## config.mk

```make
export PLATFORM = ihp-sg13g2
export DESIGN_NAME = uart_rx_apb_ctrl
export DESIGN_NICKNAME = d
export VERILOG_FILES = /design/src/rtl/uart_rx_apb_ctrl_pkg.sv /design/src/rtl/uart_rx_apb_ctrl_xfer.sv /design/src/rtl/uart_rx_apb_ctrl.sv
export SDC_FILE = /design/constraint.sdc
export NUM_CORES = 1
export LEC_CHECK = 0
export BUFFER_PORTS_ARGS = -buffer_cell sg13g2_buf_2
export CORE_MARGIN = 20
export CORE_UTILIZATION = 51
export CTS_BUF_LIST = sg13g2_buf_8
export DETAILED_ROUTE_END_ITERATION = 16
export GPL_TIMING_DRIVEN = 0
export PLACE_DENSITY = 0.8
export SLEW_MARGIN = 30
export SYNTH_ARGS = -nofsm -noshare
export SYNTH_HDL_FRONTEND = slang
export SYNTH_HIERARCHICAL = 1
export SYNTH_SLANG_ARGS = --single-unit
export TNS_END_PERCENT = 10
```

## constraint.sdc

```tcl
create_clock -name clk -period 1.81 [get_ports clk]
set_input_delay 0.2715 -clock clk [delete_from_list [all_inputs] [get_ports clk]]
set_output_delay 0.2715 -clock clk [all_outputs]
set_load 0.03 [all_outputs]
```

## src/rtl/uart_rx_apb_ctrl_pkg.sv

```systemverilog
// Shared widths, register map and helpers for the UART RX APB
// sequencer and its APB master sub-block.
package uart_rx_apb_ctrl_pkg;

  localparam int APB_ADDR_WD          = 8;
  localparam int APB_DATA_WD          = 32;
  localparam int UART_NUMB_DIV_CLK_WD = 16;
  localparam int UART_NUMB_BIT_WD     = 4;
  localparam int UART_ENUM_PARITY_WD  = 2;
  localparam int UART_SIZE_STOP_WD    = 2;
  localparam int UART_NUMB_BIT_MAX    = 8;

  localparam logic [APB_ADDR_WD-1:0] UART_CFG_DIV_CLK = 8'h00;
  localparam logic [APB_ADDR_WD-1:0] UART_CFG_NUM_BIT = 8'h04;
  localparam logic [APB_ADDR_WD-1:0] UART_CFG_PARITY  = 8'h08;
  localparam logic [APB_ADDR_WD-1:0] UART_CFG_STOP    = 8'h0C;
  localparam logic [APB_ADDR_WD-1:0] UART_FDB_DATA    = 8'h10;

  function automatic logic [APB_ADDR_WD-1:0] cfg_addr(
    input logic [1:0] idx
  );
    logic [APB_ADDR_WD-1:0] a;
    a = UART_CFG_DIV_CLK;
    unique case (idx)
      2'd0: a = UART_CFG_DIV_CLK;
      2'd1: a = UART_CFG_NUM_BIT;
      2'd2: a = UART_CFG_PARITY;
      2'd3: a = UART_CFG_STOP;
      default: a = UART_CFG_DIV_CLK;
    endcase
    return a;
  endfunction

endpackage

```

## src/rtl/uart_rx_apb_ctrl_xfer.sv

```systemverilog
// Two-phase APB master: SETUP/ACCESS driven by the caller, ack
// returned on write ACCESS or RD_LAT cycles after a read ACCESS.
module apb_mst_xfer
  import uart_rx_apb_ctrl_pkg::*;
#(
  parameter int RD_LAT = 1
) (
  input  logic                   clk,
  input  logic                   rstn,
  input  logic                   i_setup,
  input  logic                   i_access,
  input  logic [APB_ADDR_WD-1:0] i_addr,
  input  logic                   i_wr,
  input  logic [APB_DATA_WD-1:0] i_wdata,
  output logic [APB_ADDR_WD-1:0] o_paddr,
  output logic                   o_psel,
  output logic                   o_penable,
  output logic                   o_pwrite,
  output logic [APB_DATA_WD-1:0] o_pwdata,
  input  logic [APB_DATA_WD-1:0] i_prdata,
  output logic                   o_ack,
  output logic [APB_DATA_WD-1:0] o_rdata
);

  logic [1:0] r_cnt;
  logic       r_wait;
  logic       w_sel;

  assign w_sel     = i_setup | i_access;
  assign o_psel    = w_sel;
  assign o_penable = i_access;
  assign o_paddr   = w_sel ? i_addr : '0;
  assign o_pwrite  = w_sel & i_wr;
  assign o_pwdata  = (w_sel & i_wr) ? i_wdata : '0;
  assign o_rdata   = i_prdata;

  assign o_ack = (i_access & (i_wr | (RD_LAT == 0)))
               | (r_wait & (r_cnt == 2'd0));

  always_ff @(posedge clk or negedge rstn) begin
    if (!rstn) begin
      r_wait <= 1'b0;
      r_cnt  <= 2'd0;
    end else if (i_access && !i_wr && RD_LAT != 0) begin
      r_wait <= 1'b1;
      r_cnt  <= 2'(RD_LAT - 1);
    end else if (r_wait) begin
      if (r_cnt == 2'd0) r_wait <= 1'b0;
      else               r_cnt  <= r_cnt - 2'd1;
    end
  end

endmodule

```

## src/rtl/uart_rx_apb_ctrl.sv

```systemverilog
// APB sequencer: programs the UART RX config registers, then
// drains the RX FIFO into a valid/ready byte stream.
module uart_rx_apb_ctrl
  import uart_rx_apb_ctrl_pkg::*;
#(
  parameter int RD_LAT    = 1,
  parameter int NUM_RD_WD = 16
) (
  input  logic                            clk,
  input  logic                            rstn,
  input  logic                            start_i,
  input  logic                            stop_i,
  input  logic [UART_NUMB_DIV_CLK_WD-1:0] cfg_num_div_clk_i,
  input  logic [UART_NUMB_BIT_WD-1:0]     cfg_num_bit_i,
  input  logic [UART_ENUM_PARITY_WD-1:0]  cfg_enm_parity_i,
  input  logic [UART_SIZE_STOP_WD-1:0]    cfg_siz_stop_i,
  input  logic [NUM_RD_WD-1:0]            cfg_num_rd_i,
  output logic [APB_ADDR_WD-1:0]          paddr_o,
  output logic                            psel_o,
  output logic                            penable_o,
  output logic                            pwrite_o,
  output logic [APB_DATA_WD-1:0]          pwdata_o,
  input  logic [APB_DATA_WD-1:0]          prdata_i,
  input  logic                            ready_i,
  output logic                            val_o,
  output logic [UART_NUMB_BIT_MAX-1:0]    dat_o,
  input  logic                            rdy_i,
  output logic                            busy_o,
  output logic                            done_o
);

  typedef enum logic [2:0] {
    S_IDLE, S_CFG_SETUP, S_CFG_ACCESS, S_POLL,
    S_RD_SETUP, S_RD_ACCESS, S_RD_WAIT, S_OUT
  } state_e;

  state_e r_state, w_nxt;

  logic [UART_NUMB_DIV_CLK_WD-1:0] r_div;
  logic [UART_NUMB_BIT_WD-1:0]     r_bit;
  logic [UART_ENUM_PARITY_WD-1:0]  r_par;
  logic [UART_SIZE_STOP_WD-1:0]    r_stp;
  logic [NUM_RD_WD-1:0]            r_num_rd, r_cnt, w_cnt_nx;
  logic [1:0]                      r_idx;
  logic                            r_stop, r_done;
  logic [UART_NUMB_BIT_MAX-1:0]    r_dat;

  logic                   w_done, w_stop, w_ack, w_cap;
  logic                   w_setup, w_access, w_wr;
  logic [APB_ADDR_WD-1:0] w_addr;
  logic [APB_DATA_WD-1:0] w_wdata, w_rdata;
  logic                   w_unused;

  assign w_unused = ^w_rdata[APB_DATA_WD-1:UART_NUMB_BIT_MAX];

  assign w_stop   = r_stop | stop_i;
  assign w_cnt_nx = (&r_cnt) ? r_cnt : r_cnt + 1'b1;
  assign w_setup  = (r_state == S_CFG_SETUP) | (r_state == S_RD_SETUP);
  assign w_access = (r_state == S_CFG_ACCESS) | (r_state == S_RD_ACCESS);
  assign w_wr     = (r_state == S_CFG_SETUP) | (r_state == S_CFG_ACCESS);
  assign w_cap    = w_ack & ((r_state == S_RD_ACCESS) | (r_state == S_RD_WAIT));

  always_comb begin
    w_addr  = UART_FDB_DATA;
    w_wdata = '0;
    if (w_wr) begin
      w_addr = cfg_addr(r_idx);
      unique case (r_idx)
        2'd0: w_wdata = APB_DATA_WD'(r_div);
        2'd1: w_wdata = APB_DATA_WD'(r_bit);
        2'd2: w_wdata = APB_DATA_WD'(r_par);
        2'd3: w_wdata = APB_DATA_WD'(r_stp);
        default: w_wdata = '0;
      endcase
    end
  end

  always_comb begin
    w_nxt  = r_state;
    w_done = 1'b0;
    unique case (r_state)
      S_IDLE:       if (start_i) w_nxt = S_CFG_SETUP;
      S_CFG_SETUP:  w_nxt = S_CFG_ACCESS;
      S_CFG_ACCESS: w_nxt = (r_idx == 2'd3) ? S_POLL : S_CFG_SETUP;
      S_POLL: begin
        if (w_stop) begin
          w_nxt  = S_IDLE;
          w_done = 1'b1;
        end else if (ready_i) begin
          w_nxt = S_RD_SETUP;
        end
      end
      S_RD_SETUP:  w_nxt = S_RD_ACCESS;
      S_RD_ACCESS: w_nxt = w_ack ? S_OUT : S_RD_WAIT;
      S_RD_WAIT:   if (w_ack) w_nxt = S_OUT;
      S_OUT: begin
        if (rdy_i) begin
          if (((r_num_rd != '0) && (w_cnt_nx == r_num_rd)) || w_stop) begin
            w_nxt  = S_IDLE;
            w_done = 1'b1;
          end else begin
            w_nxt = S_POLL;
          end
        end
      end
      default: w_nxt = S_IDLE;
    endcase
  end

  always_ff @(posedge clk or negedge rstn) begin
    if (!rstn) begin
      r_state  <= S_IDLE;
      r_done   <= 1'b0;
      r_div    <= '0;
      r_bit    <= '0;
      r_par    <= '0;
      r_stp    <= '0;
      r_num_rd <= '0;
      r_cnt    <= '0;
      r_idx    <= 2'd0;
      r_stop   <= 1'b0;
      r_dat    <= '0;
    end else begin
      r_state <= w_nxt;
      r_done  <= w_done;
      if (r_state == S_IDLE && start_i) begin
        r_div    <= cfg_num_div_clk_i;
        r_bit    <= cfg_num_bit_i;
        r_par    <= cfg_enm_parity_i;
        r_stp    <= cfg_siz_stop_i;
        r_num_rd <= cfg_num_rd_i;
        r_cnt    <= '0;
        r_idx    <= 2'd0;
        r_stop   <= 1'b0;
      end else begin
        if (stop_i && r_state != S_IDLE) r_stop <= 1'b1;
        if (r_state == S_CFG_ACCESS) r_idx <= r_idx + 2'd1;
        if (w_cap) r_dat <= w_rdata[UART_NUMB_BIT_MAX-1:0];
        if (r_state == S_OUT && rdy_i) r_cnt <= w_cnt_nx;
        // a pending stop is consumed by the return to IDLE
        if (w_nxt == S_IDLE) r_stop <= 1'b0;
      end
    end
  end

  apb_mst_xfer #(.RD_LAT(RD_LAT)) u_xfer (
    .clk       (clk),
    .rstn      (rstn),
    .i_setup   (w_setup),
    .i_access  (w_access),
    .i_addr    (w_addr),
    .i_wr      (w_wr),
    .i_wdata   (w_wdata),
    .o_paddr   (paddr_o),
    .o_psel    (psel_o),
    .o_penable (penable_o),
    .o_pwrite  (pwrite_o),
    .o_pwdata  (pwdata_o),
    .i_prdata  (prdata_i),
    .o_ack     (w_ack),
    .o_rdata   (w_rdata)
  );

  assign val_o  = (r_state == S_OUT);
  assign dat_o  = r_dat;
  assign busy_o = (r_state != S_IDLE);
  assign done_o = r_done;

endmodule

```

==> results.json <==
{
  "post_synth_inst_count": 514,
  "peakVddDrop_v": 0.0134,
  "hpwl_dp_mm": 14.0,
  "io_pins": 132,
  "cts_buffer_depth": 2,
  "period_minus_slack_ns": 1.82,
  "critical_path_class": "register to register",
  "synth.avg_cell_area_um2": 16.1,
  "holdPathStages": 3,
  "globalRouteOverflowTotal": 0,
  "die_h_um": 167,
  "drv_fanout": 1,
  "timing.max_slew.rel_slack_pct": 87.5,
  "worst_skew_pair.late_latency_ns": 0.23,
  "routed_wire_length_per_instance_um": 27.3,
  "globalRoutemetal3Util_pct": 13.1,
  "layout_worst_path_cycle_share_pct": 100,
  "hold_path_class": "primary input to register",
  "via_count_of_the_first_global_routing_pass": 3978,
  "critical_path.startpoint_type": "register",
  "flow.area_growth_from_synthesis_pct": 25.6,
  "hold_viol": 0,
  "min_setup_slack_post_route_ns": -0.00710,
  "status": "finished, violations left",
  "io_buffers": 77,
  "fp.dieW_um": 167,
  "grt_start_max_net_pins": 17,
  "fin_worst_skew_ns": 0.00530,
  "cts-root-buf": "buf_8",
  "final.fill_count": 706,
  "grt.metal2_usage_pct": 22.1,
  "tap_cells": 0,
  "totalPowerFinal_mw": 7.57,
  "drt_first_pass_iters": 4,
  "postCtsHoldBufs": 0,
  "tritoncts": "done",
  "timing.critical_path.to_type": "register",
  "dp_slack_ns": -0.420,
  "total_die_area_um2": 28000,
  "num_vias": 4236,
  "clock_sinks": 74,
  "drt-total-wl_mm": 19.1,
  "clock.fmax_mhz": 550,
  "layout.area.seq_um2": 3640,
  "failing_checks": "max-fanout violations, negative setup slack",
  "worst_hold_slack_ns": 0.217,
  "reg2reg_depth": 10,
  "numCtsBuffers": 17,
  "initial_utilization_pct": 54.0,
  "placement_rows": 32,
  "grt_antenna_before_repair": 0,
  "worst-endpoint-required_ns": 1.92,
  "power-per-cell-area_nw_per_um2": 729,
  "num_antenna_cells": 0,
  "setup_total_negative_slack_ns": -0.00710,
  "final_layout_size_suffix_gt1_share_pct": 25.2,
  "core_area_um2": 15300,
  "globalRoute.busiestLayer": "Metal2",
  "static-leakage-power_nw": 391,
  "cp.arrival_ns": 1.93,
  "drt_iter0_drc": 226,
  "post-route-drc-count": 0,
  "multi_input_area_um2": 3860,
  "rsz0062_at_grt": "true",
  "htree_levels": 4,
  "finalNetCount": 773,
  "netlist_area_um2": 8270,
  "gr-usage-all-layers_pct": 8.56,
  "path_max_fanout": 7,
  "drt-vias-per-instance": 6.06,
  "post_drt_antenna_nets": 0,
  "final_max_slew_viol_count": 0,
  "first_pass_grt_wire_length_mm": 27.3,
  "grt_use_metal4_pct": 0,
  "tightestPinTransition_ns": 0.314,
  "clk_pin_slew_ns": 0.03,
  "share_of_the_core_filled_with_cells_in_the_final_layout_pct": 67.7,
  "drv_cap": 0,
  "synth.yosys.warnings": 4,
  "gpl.final_weighted_congestion": 0.535,
  "finalSetupViolations": 1
}
==> timing repair <==
item | CTS | global route
endpoints found under the hold margin | 0 | 0
setup buffers | 5 | 35
setup endpoints to repair | 61 | 42
pin swaps | 6 | 24
gates resized for setup | 18 | 70
==> per-stage QoR <==
step,area [um2],cells
2_1_floorplan,8420,534
3_3_place_gp,9110,611
3_5_place_dp,9330,641
4_1_cts,9860,669
5_1_grt,10400,699
6_report,10400,699
==> sequential cells by signal, summed over array words and instances, names as in the netlist <==
| signal | flops |
|---|---|
| r_cnt | 16 |
| r_div | 16 |
| r_num_rd | 16 |
| dat_o | 8 |
| r_bit | 4 |
| r_state | 3 |
| r_idx | 2 |
| r_par | 2 |
| r_stp | 2 |
| u_xfer/r_cnt | 2 |
| done_o | 1 |
| r_stop | 1 |
| u_xfer/r_wait | 1 |
==> layout make-up <==
| type | count | area share, % |
|---|---|---|
| clock buffer | 17 | 3.86 |
| multi-input combinational | 344 | 37.2 |
| tie | 21 | 1.47 |
| inverter | 48 | 2.69 |
| buffer | 42 | 4.91 |
| timing repair buffer | 147 | 14.5 |
| sequential | 74 | 35.1 |
| clock inverter | 6 | 0.315 |
==> placed cells by master, fill, tap and decap left out, types with 4 or more instances in the layout <==
cell and instances:
a21o_1 4, a21oi_1 24, a221oi_1 8, a22oi_1 8, and2_1 24, and3_1 5, buf_1 72, buf_16 4
buf_2 89, buf_4 7, buf_8 34, dfrbpq_1 65, dfrbpq_2 9, inv_1 46, inv_2 7, mux2_1 53
nand2_1 23, nand2b_1 8, nand3_1 13, nand4_1 13, nor2_1 50, nor2_2 15, nor2b_1 17, nor3_1 16
nor3_2 4, o21ai_1 22, or3_1 4, tielo 21, xnor2_1 9, xor2_1 5
==> report_power, final <==
group	total [mW]	switching (mW)	internal (mW)
logic	3.00	1.58	1.42
registers	3.42	0.314	3.11
clock network	1.14	0.449	0.692
==> metal layers <==
layer	share of wire, %	vias to the layer above	wire, um
Metal2	53	1950	10000
Metal3	42	160	8050
Metal4	4.9	4	934
Metal5	0.24	-	45
Metal1	-	2122	-
==> worst max-delay path: stages (launching register included) <==
cell and delay [ns]:
dfrbpq_2 0.21, buf_16 0.08, nand3_1 0.06, buf_2 0.11, nor4_2 0.18, mux2_1 0.22
xnor2_1 0.11, nand3_1 0.17, nor4_2 0.21, nand4_1 0.20, a21o_1 0.15
==> worst paths after layout <==
kind	from	endpoint	slack, ns
setup / recovery	r_cnt[0]	r_state[0]	-0.007
hold / removal	cfg_num_rd_i[12]	r_num_rd[12]	0.22
setup reg to reg	r_cnt[0]	r_state[0]	-0.007
hold reg to reg	u_xfer/r_cnt[1]	u_xfer/r_cnt[1]	0.31
max in group asynchronous	rstn	r_idx[0]	0.70
min in group asynchronous	rstn	r_par[0]	0.43
No activity file was read; power rests on OpenSTA's default activity.
